<file path="src/rtl/pipeline_deliver_queue.sv">
// rtl/pipeline_deliver_queue.sv - elastic decode->ROB queue, DEPTH-entry circular buffer
// Optional zero-latency cut-through when empty: define IDQ_BYPASS_EN.
module pipeline_deliver_queue #(
  parameter int WIDTH              = 160,
  parameter int DEPTH              = 4,
  parameter int ALMOST_FULL_THRESH = DEPTH - 1
) (
  input  logic                       clk,
  input  logic                       rst,
  input  logic                       flush,
  input  logic                       in_valid,
  output logic                       in_ready,
  input  logic [WIDTH-1:0]           in_data,
  output logic                       out_valid,
  input  logic                       out_ready,
  output logic [WIDTH-1:0]           out_data,
  output logic [$clog2(DEPTH+1)-1:0] count,
  output logic                       empty,
  output logic                       full,
  output logic                       almost_full
);

  localparam int AW = $clog2(DEPTH);
  localparam int CW = $clog2(DEPTH + 1);

  logic [WIDTH-1:0] mem [DEPTH];
  logic [AW-1:0]    wr_ptr;
  logic [AW-1:0]    rd_ptr;
  logic [CW-1:0]    count_q;
  logic             bypass;
  logic             push;
  logic             pop;

  assign count       = count_q;
  assign empty       = (count_q == '0);
  assign full        = (count_q == CW'(DEPTH));
  assign almost_full = (count_q >= CW'(ALMOST_FULL_THRESH));

  // in_ready depends only on registered occupancy, never on out_ready.
  assign in_ready = !full;

`ifdef IDQ_BYPASS_EN
  assign bypass = empty && in_valid && out_ready && !flush;
`else
  assign bypass = 1'b0;
`endif

  assign push = in_valid && in_ready && !bypass;
  assign pop  = !empty && out_ready;

  assign out_valid = !empty || bypass;

  always_comb begin
    out_data = '0;
    if (bypass) begin
      out_data = in_data;
    end else if (!empty) begin
      out_data = mem[rd_ptr];
    end
  end

  // Storage is intentionally not reset; only pointers/count define validity.
  always_ff @(posedge clk) begin
    if (push && !flush) begin
      mem[wr_ptr] <= in_data;
    end
  end

  always_ff @(posedge clk or negedge rst) begin
    if (!rst) begin
      wr_ptr  <= '0;
      rd_ptr  <= '0;
      count_q <= '0;
    end else if (flush) begin
      wr_ptr  <= '0;
      rd_ptr  <= '0;
      count_q <= '0;
    end else begin
      if (push) begin
        wr_ptr <= wr_ptr + AW'(1);
      end
      if (pop) begin
        rd_ptr <= rd_ptr + AW'(1);
      end
      case ({push, pop})
        2'b10:   count_q <= count_q + CW'(1);
        2'b01:   count_q <= count_q - CW'(1);
        default: count_q <= count_q;
      endcase
    end
  end

endmodule

</file>
<file path="config.mk">
export PLATFORM = asap7
export DESIGN_NAME = pipeline_deliver_queue
export DESIGN_NICKNAME = d
export VERILOG_FILES = /design/src/rtl/pipeline_deliver_queue.sv
export SDC_FILE = /design/constraint.sdc
export NUM_CORES = 1
export LEC_CHECK = 0
export BUFFER_PORTS_ARGS = -buffer_cell BUFx2_ASAP7_75t_R
export CAP_MARGIN = 20
export CORE_ASPECT_RATIO = 0.5
export CORE_UTILIZATION = 39
export CORNER = BC
export CTS_CLUSTER_SIZE = 14
export DETAILED_ROUTE_END_ITERATION = 7
export PLACE_DENSITY = 0.55
export REMOVE_ABC_BUFFERS = 1
export SLEW_MARGIN = 20
export SYNTH_ARGS = -nofsm -noshare
export SYNTH_HDL_FRONTEND = slang
export SYNTH_SLANG_ARGS = --single-unit
</file>
<file path="constraint.sdc">
# times in ps, capacitances in fF
create_clock -name clk -period 315 [get_ports clk]
set_input_delay 15.75 -clock clk [delete_from_list [all_inputs] [get_ports clk]]
set_output_delay 15.75 -clock clk [all_outputs]
set_load 10 [all_outputs]
</file>
==> metrics.md, run 1 <==
| Metric | Value |
|---|---|
| Horiz. Die Dim | 49.3 µm |
| Main synth FF type | DFFHQNx1 |
| DR pass1 iterations | 4 |
| Non-Filler Instances | 4720 |
| Area Overhead vs Synth | 25.4% |
| Final Cycle Share | 99.2% |
| Clock Latency Late Sink | around 69 ps |
| M3 wire len | a little under 6000 µm |
| Fin Clk Skew | 6.78 ps |
| Highest clock rate | 3200 MHz |
| Total CTS buffers | 52 |
| Overall Global Routing Usage | 10.6% |
| Gr ovfl total | 0 |
| Fill cell count | 5814 |
| Vias in the first global route | 32400 |
| Crit path buffers/inverters | 3 |
| Longest Clk Path Bufs | 3 |
| Root Buffer | BUFx16f |
| Num ports | approximately 330 |
| Hold Crit Start | in_data[25] |
| Power density over the cells | approximately 22000 nW/µm² |
| Dpl hpwl | between 6000 and 7000 µm |
| Worst setup slack after layout | 2.58 ps |
| Critical R2R Launch | count[1]$_DFFE_PN0P_ |
| Drc violations | 0 |
| RSZ-0062 raised after global routing | true |
| Final nets | around 4700 |
| Global-route wire length before repair | 17200 µm |
| CTS tree | done |
| DRT antenna net count | 0 |
| Uppermost layer routed | M5 |
| Clock net sink count | 647 |
| Max-cap viol count | 0 |
| Critical-path cell list | INVx5 -> BUFx10 -> NAND2x1 -> OA211x2 -> OA21x2 -> BUFx2 |
| HP Class | input pin to register |
| Reg2Reg Depth | 6 |
| Largest net degree at the start of global routing | 92 |
| Final hold violations | 0 |
| Sequential share of the synthesized area | 43.4% |
| FF-to-FF setup slack | 43 ps |
| Die area | 1260 µm² |
| WP data required | 299 ps |
| Largest area contributor in the netlist | DFFHQNx1 |
| Post-Route WL | 11600 µm |
| R2r endpoint | mem[1][11]$_DFFE_PP_ |
| Pre-CTS setup slack | 55.0 ps |
| # diodes | 0 |
| CP peak stage delay | between 50 and 60 ps |
| Hold EP | mem[3][25]$_DFFE_PP_ |
| Yosys Warn Count | 1 |
| Flops & latches, synth | around 650 |
| Yosys top cell area share | 42.8% |
| Family with the most delay on the worst path | buffers and inverters |
| Minimum clock period | 312 ps |
| Asr flop ratio synth | ~1.1% |
| DR iter-0 viols | 700 |
| RD Place Congestion | roughly 0.55 |
| WP data arrival | 297 ps |
| CTS H-tree depth | 2 |
| CP Max Fanout | 47 |
| Final Setup Violations | 0 |
| Initial Utilization | 39.3% |
| Least-Margin Pin Slew | 162 ps |
| Total Power | 0.0122 W |
| Top post-synthesis cells by count | 640 x DFFHQNx1, 463 x AO21x1, 330 x INVx1, 324 x OA211x2, 323 x AND3x1 |
| Area of the multi-input gates | 206 µm² |
| Logic pwr share | between 20% and 30% |
| P_sw | approximately 0.0035 W |
| WL M2 | between 4000 and 5000 µm |
| VDD IR-drop max | 7230 µV |
| Core area | ~1100 µm² |
| Top cells by area, synth | DFFHQNx1 43%, AO21x1 9.3%, OA211x2 8.7%, AND3x1 6.5%, NAND2x1 6.4% |
| Routed vias/inst | 7.43 |
| Core Rows | 87 |
| Sw frac | 28.3% |
| Slew Limit Fails | 0 |
| CTS clk-pin slew, worst paths | 11 ps |
| Setup TNS Final | 0 ps |
| WHS Path Cells | 5 |
| Internal power | 0.00874 W |
| Slew headroom | around half |
| Status | complete, no violations |
| Post-Syn Area | ~440 µm² |
| M4 routed WL | 751 µm |
| Share of cells above drive strength 1 | 46.3% |
| Synthesized area per cell | 0.127 µm² |
| Worst Setup Start Kind | register |
| Placed insts | 3783 |
| Sequential power share | 43.0% |
| Distinct cells, synth | 26 |
| Overall die height | roughly 26 µm |
| Worst-path cell with the longest stage delay | DFFASRHQNx1 |
| Vias post-DR | approximately 35000 |
| LEAKAGE | 352 nW |
| Mapped Cells | 3419 |
| Clock network power share | 28.0% |
| Most numerous cell in the Yosys netlist | DFFHQNx1 |
| Setup crit end kind | output port |
| WL/cell | about 2.5 µm |
| Storage cell area | 189 µm² |
| Critical path class | register to output port |
| # port buffers | 332 |
-- metrics by stage --
| step | hold slack (ps) | instance area, µm² | utilization (%) |
|---|---|---|---|
| after floorplan | -1.15 | 409 | - |
| after global placement | 21.2 | 456 | 41.1 |
| after detailed placement | 21.1 | 456 | 41.1 |
| after CTS | -41.8 | 536 | 48.3 |
| after global routing | -0.0957 | 546 | 49.2 |
| final | 3.17 | 546 | 49.2 |
-- layer usage --
metal	global-route usage [%]	vias up
M1	-	13700
M2	24.0	19300
M3	23.0	1670
M4	1.56	418
M5	2.46	0
M6	0	0
M7	0	-
-- worst register-to-register path, stage delays in order, from the launching register on --
cell and delay, ps:
DFFASRHQNx1 64, NAND2x2 27, OA211x2 46, BUFx3 53, AOI21x1 45, AO21x1 19, BUFx2 13
-- cell families after synthesis --
family          count (synthesis)  synth area share (%)
compound gates               1294                  30.4
xor+xnor                        3                 0.110
buf+inv                       652                  9.46
flops                         647                  43.4
other cells                     1                0.0100
simple gates                  822                  16.6
-- what timing repair did --
action,CTS,global route
cloned,2,8
hold buffers,771,83
setup buffers,5,11
setup endpoints to repair,94,111
hold endpoints to repair,654,106
gates resized for setup,3,75
pin swaps,18,47
-- state kept, by name, summed over array words and instances, names as in the netlist --
register,count
count,3
mem,640
rd_ptr,2
wr_ptr,2
-- placed cells by master, fill, tap and decap left out, types with 4 or more instances in the layout --
master,synthesis,final
NOR2x1,163,162
BUFx2,223,1149
OA21x2,162,162
INVx1,330,328
BUFx3,57,117
NAND2x1,321,320
AND3x1,323,322
TIEHIx1,1,7
AOI21x1,162,162
DFFASRHQNx1,7,7
AO21x2,181,181
BUFx6f,23,58
BUFx24,0,51
BUFx16f,0,8
OA211x2,324,324
AO21x1,463,463
DFFHQNx1,640,640
AND2x2,4,4
BUFx12f,0,5
NAND2x2,3,4
-- how the worst max path moves through the flow --
stage | slack (ps) | cells past startpoint | start | endpoint
2_1_floorplan | -1371 | 4 | rd_ptr[0]$_DFFE_PN0P_ | rd_ptr[1]$_DFFE_PN0P_
3_3_place_gp | 61 | 6 | count[1]$_DFFE_PN0P_ | mem[0][118]$_DFFE_PP_
3_5_place_dp | 55 | 5 | count[1]$_DFFE_PN0P_ | mem[0][107]$_DFFE_PP_
4_1_cts | 0.4 | 6 | rd_ptr[1]$_DFFE_PN0P_ | out_data[16]
5_1_grt | -8 | 6 | rd_ptr[0]$_DFFE_PN0P_ | out_data[58]
6_report | 3 | 6 | rd_ptr[0]$_DFFE_PN0P_ | out_data[58]
-- cell type report --
class / count / share of cell area, %
clock buffer: 55 / 4.16
clock inverter: 3 / 0.112
inverter: 330 / 2.67
multi-input combinational: 2119 / 37.6
sequential: 647 / 34.6
tap: 218 / 1.16
tie: 7 / 0.0560
timing repair buffer: 1339 / 19.5
timing repair inverter: 2 / 0.0267
-- power by group through the flow --
stage	Clock [W]	Combinational, W	Sequential, W
6_report	0.00341	0.00354	0.00524
5_1_grt	0.00354	0.00370	0.00528
4_1_cts	0.00344	0.00347	0.00524
3_5_place_dp	0	0.00305	0.00533
3_3_place_gp	0	0.00303	0.00532
2_1_floorplan	0	0.00320	0.00529
Note: power is estimated with default switching activity, not from simulation.
==> run 2: changes to the inputs <==
Settings changed: PLACE_DENSITY 0.55 to not set.
==> run 2 against run 1 <==
- the flow now finishes with violations (setup timing)
- count of clock-buffer cells in the layout down 1
- cell count down 1.0%
- via count down 0.37%
- cell area down 0.71%
==> metrics.md, run 2 (synthesis results as in run 1) <==
| Metric | Value |
|---|---|
| Biggest register | mem |
| Core area | 1110 µm² (unchanged) |
| # diodes | 0 (unchanged) |
| Post-Route WL | 11100 µm (-4.2%) |
| Share of cells above drive strength 1 | 45.7% (-0.58 points) |
| Max FFs per register | 640 (unchanged) |
| Drc violations | 0 (unchanged) |
| Worst Setup Start Kind | register |
| DR pass1 iterations | 4 (unchanged) |
| WP data required | 299 ps (about the same) |
| Pre-CTS setup slack | 54.6 ps (-0.435 ps) |
| Logic pwr share | 29.0% (about the same) |
| Root Buffer | BUFx16f |
| Worst setup slack after layout | -8.34 ps (-10.9 ps) |
| M3 wire len | 5690 µm (-3.1%) |
| Highest clock rate | 3090 MHz (-3.4%) |
| P_sw | 0.00344 W (-0.19%) |
| Slew Limit Fails | 0 (unchanged) |
| WP data arrival | 308 ps (+11 ps) |
| RD Place Congestion | 0.541 (-1.3%) |
| Commonest non-fill, non-tap cell in the layout | BUFx2 |
| Power density over the cells | 22400 nW/µm² (+0.52%) |
| Routed vias/inst | 7.48 (+0.65%) |
| LEAKAGE | 347 nW (-1.4%) |
| M4 routed WL | 855 µm (+14%) |
| # port buffers | 332 (unchanged) |
| Clock net sink count | 647 (unchanged) |
| CTS tree | done |
| Global-route wire length before repair | 16900 µm (-2.0%) |
| Num ports | 333 (unchanged) |
| Clock network power share | 27.9% (about the same) |
| RSZ-0062 raised after global routing | true |
| Final Cycle Share | 103% (+3.5 points) |
| Sw frac | 28.3% (about the same) |
| Max-cap viol count | 0 (unchanged) |
| Longest Clk Path Bufs | 3 (unchanged) |
| HP Class | input pin to register |
| Dpl hpwl | 6680 µm (-3.5%) |
| DR iter-0 viols | 711 (+1.6%) |
| WL M2 | 4190 µm (-9.0%) |
| Setup crit end kind | output port |
| VDD IR-drop max | 7160 µV (-0.89%) |
| Gr ovfl total | 0 (unchanged) |
| Critical path class | register to output port |
| CTS H-tree depth | 2 (unchanged) |
| Horiz. Die Dim | 49.3 µm (unchanged) |
| Fin Clk Skew | 6.03 ps (-0.752 ps) |
| Storage cell area | 189 µm² (unchanged) |
| Area Overhead vs Synth | 24.5% |
| Final Setup Violations | 26 (+26) |
| Clock Latency Late Sink | 69 ps (about the same) |
| Hold slack | 2.70 ps (-0.471 ps) |
| Minimum clock period | 323 ps (+10.9 ps) |
| Internal power | 0.00872 W (-0.20%) |
| CP Max Fanout | 59 (+26%) |
| Initial Utilization | 39.3% (unchanged) |
| Final nets | 4616 (-1.0%) |
| Vias in the first global route | 32400 (-0.20%) |
| Fill cell count | 5501 (-5.4%) |
| Area of the multi-input gates | 206 µm² (unchanged) |
| Final hold violations | 0 (unchanged) |
| Failing checks | setup timing |
| Status | finished, violations left |
| Vias post-DR | 34900 (-0.37%) |
| Die area | 1260 µm² (unchanged) |
| Overall die height | 25.6 µm (unchanged) |
| Largest net degree at the start of global routing | 90 (-2.2%) |
| Overall Global Routing Usage | 10.3% (-0.27 points) |
| Core Rows | 87 (unchanged) |
| Fin util | 48.9% (-0.35 points) |
| Commonest cells after routing, fill and taps aside | 1140 x BUFx2, 640 x DFFHQNx1, 463 x AO21x1 |
| CTS clk-pin slew, worst paths | 11 ps (about the same) |
| Uppermost layer routed | M5 |
| DRT antenna net count | 0 (unchanged) |
| WL/cell | 2.38 µm (-3.3%) |
| Sequential power share | 43.1% (about the same) |
| Total Power | 0.0122 W (-0.19%) |
| Total CTS buffers | 52 (unchanged) |
| Slew headroom | 45.5% (-3.7 points) |
| Least-Margin Pin Slew | 174 ps (+12.0 ps) |
-- run 2: area by class of cell --
cell class              count  share of cell area, %
repair buffers           1293                   19.0
well taps                 218                   1.17
multi-input cells        2119                   37.9
clock buffers              54                   4.18
inverters                 330                   2.68
clock inverters             3                  0.113
flip-flops and latches    647                   34.9
repair inverters            1                 0.0107
tie cells                   7                 0.0564
-- run 2: critical path, stage by stage, from the launching register on --
cell and delay, ps:
DFFASRHQNx1 42, BUFx6f 18, BUFx16f 17, OA211x2 68, OA21x2 21, BUFx6f 16
-- run 2: what timing repair did --
action	CTS	global route
endpoints found under the hold margin	654	106
gates cloned	1	0
pin swaps	2	55
gates resized for setup	5	60
setup buffers	5	6
hold buffers	768	70
endpoints found under the setup margin	150	81
-- run 2: routing by layer --
| metal | GRT usage (%) | up-vias |
|---|---|---|
| M7 | 0 | - |
| M6 | 0 | 0 |
| M5 | 2.26 | 0 |
| M4 | 1.67 | 425 |
| M3 | 22.4 | 1828 |
| M2 | 23.3 | 19100 |
| M1 | - | 13600 |
-- run 2: power by group through the flow --
stage	registers [W]	logic, W	clock network [W]
after CTS	0.00524	0.00347	0.00342
after detailed placement	0.00533	0.00305	0
after global placement	0.00532	0.00303	0
after global routing	0.00528	0.00368	0.00353
after floorplan	0.00529	0.00320	0
final	0.00524	0.00353	0.00340
-- run 2: worst paths after layout --
| kind | depth (start not counted) | to | startpoint | slack [ps] |
|---|---|---|---|---|
| setup / recovery | 5 | out_data[41] | rd_ptr[1]$_DFFE_PN0P_ | -8 |
| hold / removal | 5 | mem[3][44]$_DFFE_PP_ | in_data[44] | 3 |
| setup reg to reg | 6 | mem[3][40]$_DFFE_PP_ | count[0]$_DFFE_PN0P_ | 27 |
| hold reg to reg | 2 | mem[2][29]$_DFFE_PP_ | mem[2][29]$_DFFE_PP_ | 45 |
| max in group asynchronous | 7 | count[2]$_DFFE_PN0P_ | rst | 283 |
| min in group asynchronous | 7 | count[0]$_DFFE_PN0P_ | rst | 14 |
-- run 2: per-stage QoR --
step / instance area [µm²] / TNS, ps / cells
global route: 543 / -20.9 / 4672
detailed placement: 455 / 0 / 3765
floorplan: 409 / -479931 / 3103
global placement: 455 / 0 / 3765
CTS: 535 / 0 / 4596
finish: 543 / -86.0 / 4672
==> run 3: changes to the inputs <==
Settings changed: SETUP_SLACK_MARGIN set to 2.0.
==> run 3 against run 2 <==
- the run still ends with setup timing unresolved
- critical path depth stayed put
- critical endpoint unchanged
- worst setup slack worse by 2.3 ps
- global-route usage hardly changed
- largest cell class unchanged
- die area unchanged
- critical path type unchanged
==> metrics.md, run 3 (synthesis results as in run 1) <==
| Metric | Value |
|---|---|
| Minimum clock period | 326 ps (+2.32 ps) |
| VDD IR-drop max | 7160 µV (about the same) |
| Overall Global Routing Usage | 10.3% (about the same) |
| Num ports | 333 (unchanged) |
| Final hold violations | 0 (unchanged) |
| # diodes | 0 (unchanged) |
| Initial Utilization | 39.3% (unchanged) |
| Area Overhead vs Synth | 24.5% (about the same) |
| Drc violations | 0 (unchanged) |
| RSZ-0062 raised after global routing | true |
| Commonest cells after routing, fill and taps aside | 1134 x BUFx2, 640 x DFFHQNx1, 463 x AO21x1 |
| Dpl hpwl | 6680 µm (unchanged) |
| Power density over the cells | 22400 nW/µm² (about the same) |
| Total Power | 0.0122 W (about the same) |
| HP Class | input pin to register |
| Gr ovfl total | 0 (unchanged) |
| Max-cap viol count | 0 (unchanged) |
| Core area | 1110 µm² (unchanged) |
| Failing checks | setup timing |
| Root Buffer | BUFx16f |
| M4 routed WL | 840 µm (-1.8%) |
| Share of cells above drive strength 1 | 45.7% (about the same) |
| M3 wire len | 5700 µm (+0.18%) |
| Slew Limit Fails | 0 (unchanged) |
| Core Rows | 87 (unchanged) |
| Total CTS buffers | 52 (unchanged) |
| Final Cycle Share | 103% (+0.74 points) |
| Longest Clk Path Bufs | 3 (unchanged) |
| Global-route wire length before repair | 16900 µm (about the same) |
| DR iter-0 viols | 689 (-3.1%) |
| Commonest non-fill, non-tap cell in the layout | BUFx2 |
| Setup TNS Final | -115 ps (-28.8 ps) |
| Post-Route WL | 11200 µm (+0.21%) |
| Crit path buffers/inverters | 3 (unchanged) |
| Max FFs per register | 640 (unchanged) |
| Biggest register | mem |
| Die area | 1260 µm² (unchanged) |
| Worst Setup Start Kind | register |
| Vias post-DR | 35200 (+0.60%) |
| WL/cell | 2.39 µm (+0.23%) |
| Highest clock rate | 3070 MHz (-0.71%) |
| Overall die height | 25.6 µm (unchanged) |
| Family with the most delay on the worst path | compound AO/OA/AOI/OAI gates |
| DR pass1 iterations | 4 (unchanged) |
| Placed insts | 3765 (unchanged) |
| Routed vias/inst | 7.53 (+0.62%) |
| CTS clk-pin slew, worst paths | 11 ps (about the same) |
| Slew headroom | 42.6% (-2.9 points) |
| WL M2 | 4220 µm (+0.64%) |
| RD Place Congestion | 0.541 (unchanged) |
| CP peak stage delay | 69 ps (about the same) |
| WP data arrival | 310 ps (+2 ps) |
| Fin Clk Skew | 5.58 ps (-0.454 ps) |
| Clock Latency Late Sink | 69 ps (about the same) |
| Horiz. Die Dim | 49.3 µm (unchanged) |
| CTS H-tree depth | 2 (unchanged) |
| Worst setup slack after layout | -10.7 ps (-2.32 ps) |
| CP Max Fanout | 59 (unchanged) |
| Final nets | 4615 (-0.022%) |
| Critical path class | register to output port |
| Clock net sink count | 647 (unchanged) |
| Hold slack | 2.57 ps (-0.128 ps) |
| Final Setup Violations | 22 (-15%) |
| Worst-path cell with the longest stage delay | OA211x2 |
| DRT antenna net count | 0 (unchanged) |
| Setup crit end kind | output port |
| Least-Margin Pin Slew | 184 ps (+9.14 ps) |
| WP data required | 299 ps (about the same) |
| CTS tree | done |
| Critical-path cell list | BUFx6f -> BUFx12f -> OA211x2 -> OA21x2 -> BUFx6f |
| LEAKAGE | 347 nW (+0.10%) |
| # port buffers | 332 (unchanged) |
| Most used cell, CP | BUFx6f |
| Vias in the first global route | 32400 (+0.025%) |
| Non-Filler Instances | 4671 (-0.021%) |
| Status | finished, violations left |
| Largest net degree at the start of global routing | 90 (unchanged) |
run 3: changes by cell type in the layout (fill, tap and decap cells not counted):
cell / delta
BUFx12f: +3
BUFx4f: +3
NAND2x1: +1
BUFx2: -6
BUFx16f: -1
BUFx10: -1
BUFx6f: +1
NAND2x2: -1
run 3: per-stage QoR:
step                      utilization (%)  cell area (µm²)  setup slack, ps
after global placement               41.0              455             58.2
after CTS                            48.3              536             7.36
after detailed placement             41.0              455             54.6
after floorplan                         -              409            -1371
final                                48.9              543            -10.7
after global routing                 48.9              543            -3.19
run 3: timing repair:
action / CTS / global route
cloned: 1 / 0
gates resized for setup: 5 / 72
hold buffers: 768 / 70
setup buffers: 8 / 2
setup endpoints to repair: 161 / 67
endpoints found under the hold margin: 654 / 106
pin swaps: 2 / 59
run 3: path summary, 6_finish.rpt:
path | startpoint | end | slack, ps | cells after the start
hold reg to reg | mem[2][29]$_DFFE_PP_ | mem[2][29]$_DFFE_PP_ | 45 | 2
setup / recovery | rd_ptr[1]$_DFFE_PN0P_ | out_data[41] | -11 | 5
setup reg to reg | count[0]$_DFFE_PN0P_ | mem[3][40]$_DFFE_PP_ | 30 | 6
hold / removal | in_data[44] | mem[3][44]$_DFFE_PP_ | 3 | 5
max in group asynchronous | rst | rd_ptr[1]$_DFFE_PN0P_ | 283 | 7
min in group asynchronous | rst | count[0]$_DFFE_PN0P_ | 15 | 7
run 3: final cells by class:
class                      instances  area (µm²)
tie                                7       0.306
clock buffer                      54        22.7
clock inverter                     3       0.612
timing repair buffer            1292         103
multi-input combinational       2119         206
sequential                       647         189
inverter                         330        14.6
fill                            5492         567
timing repair inverter             1      0.0583
tap                              218        6.36
run 3: worst min-delay path: stages:
cell	delay (ps)
BUFx2	11
BUFx2	13
BUFx2	13
BUFx2	15
AO21x1	15
run 3: where the power goes:
part           internal (W)  switching, W  leakage (nW)
registers           0.00469      0.000553          98.2
logic               0.00185       0.00169           225
clock network       0.00220       0.00121          24.0
total               0.00873       0.00345           347
run 3: routing by layer:
layer  track usage [%]  part of all wire (%)  up-vias
M1                   -                     -    13600
M2                23.3                    38    19300
M3                22.4                    51     1853
M4                1.67                   7.5      418
M5                2.26                   3.6        0
M6                   0                     0        0
M7                   0                     0        -
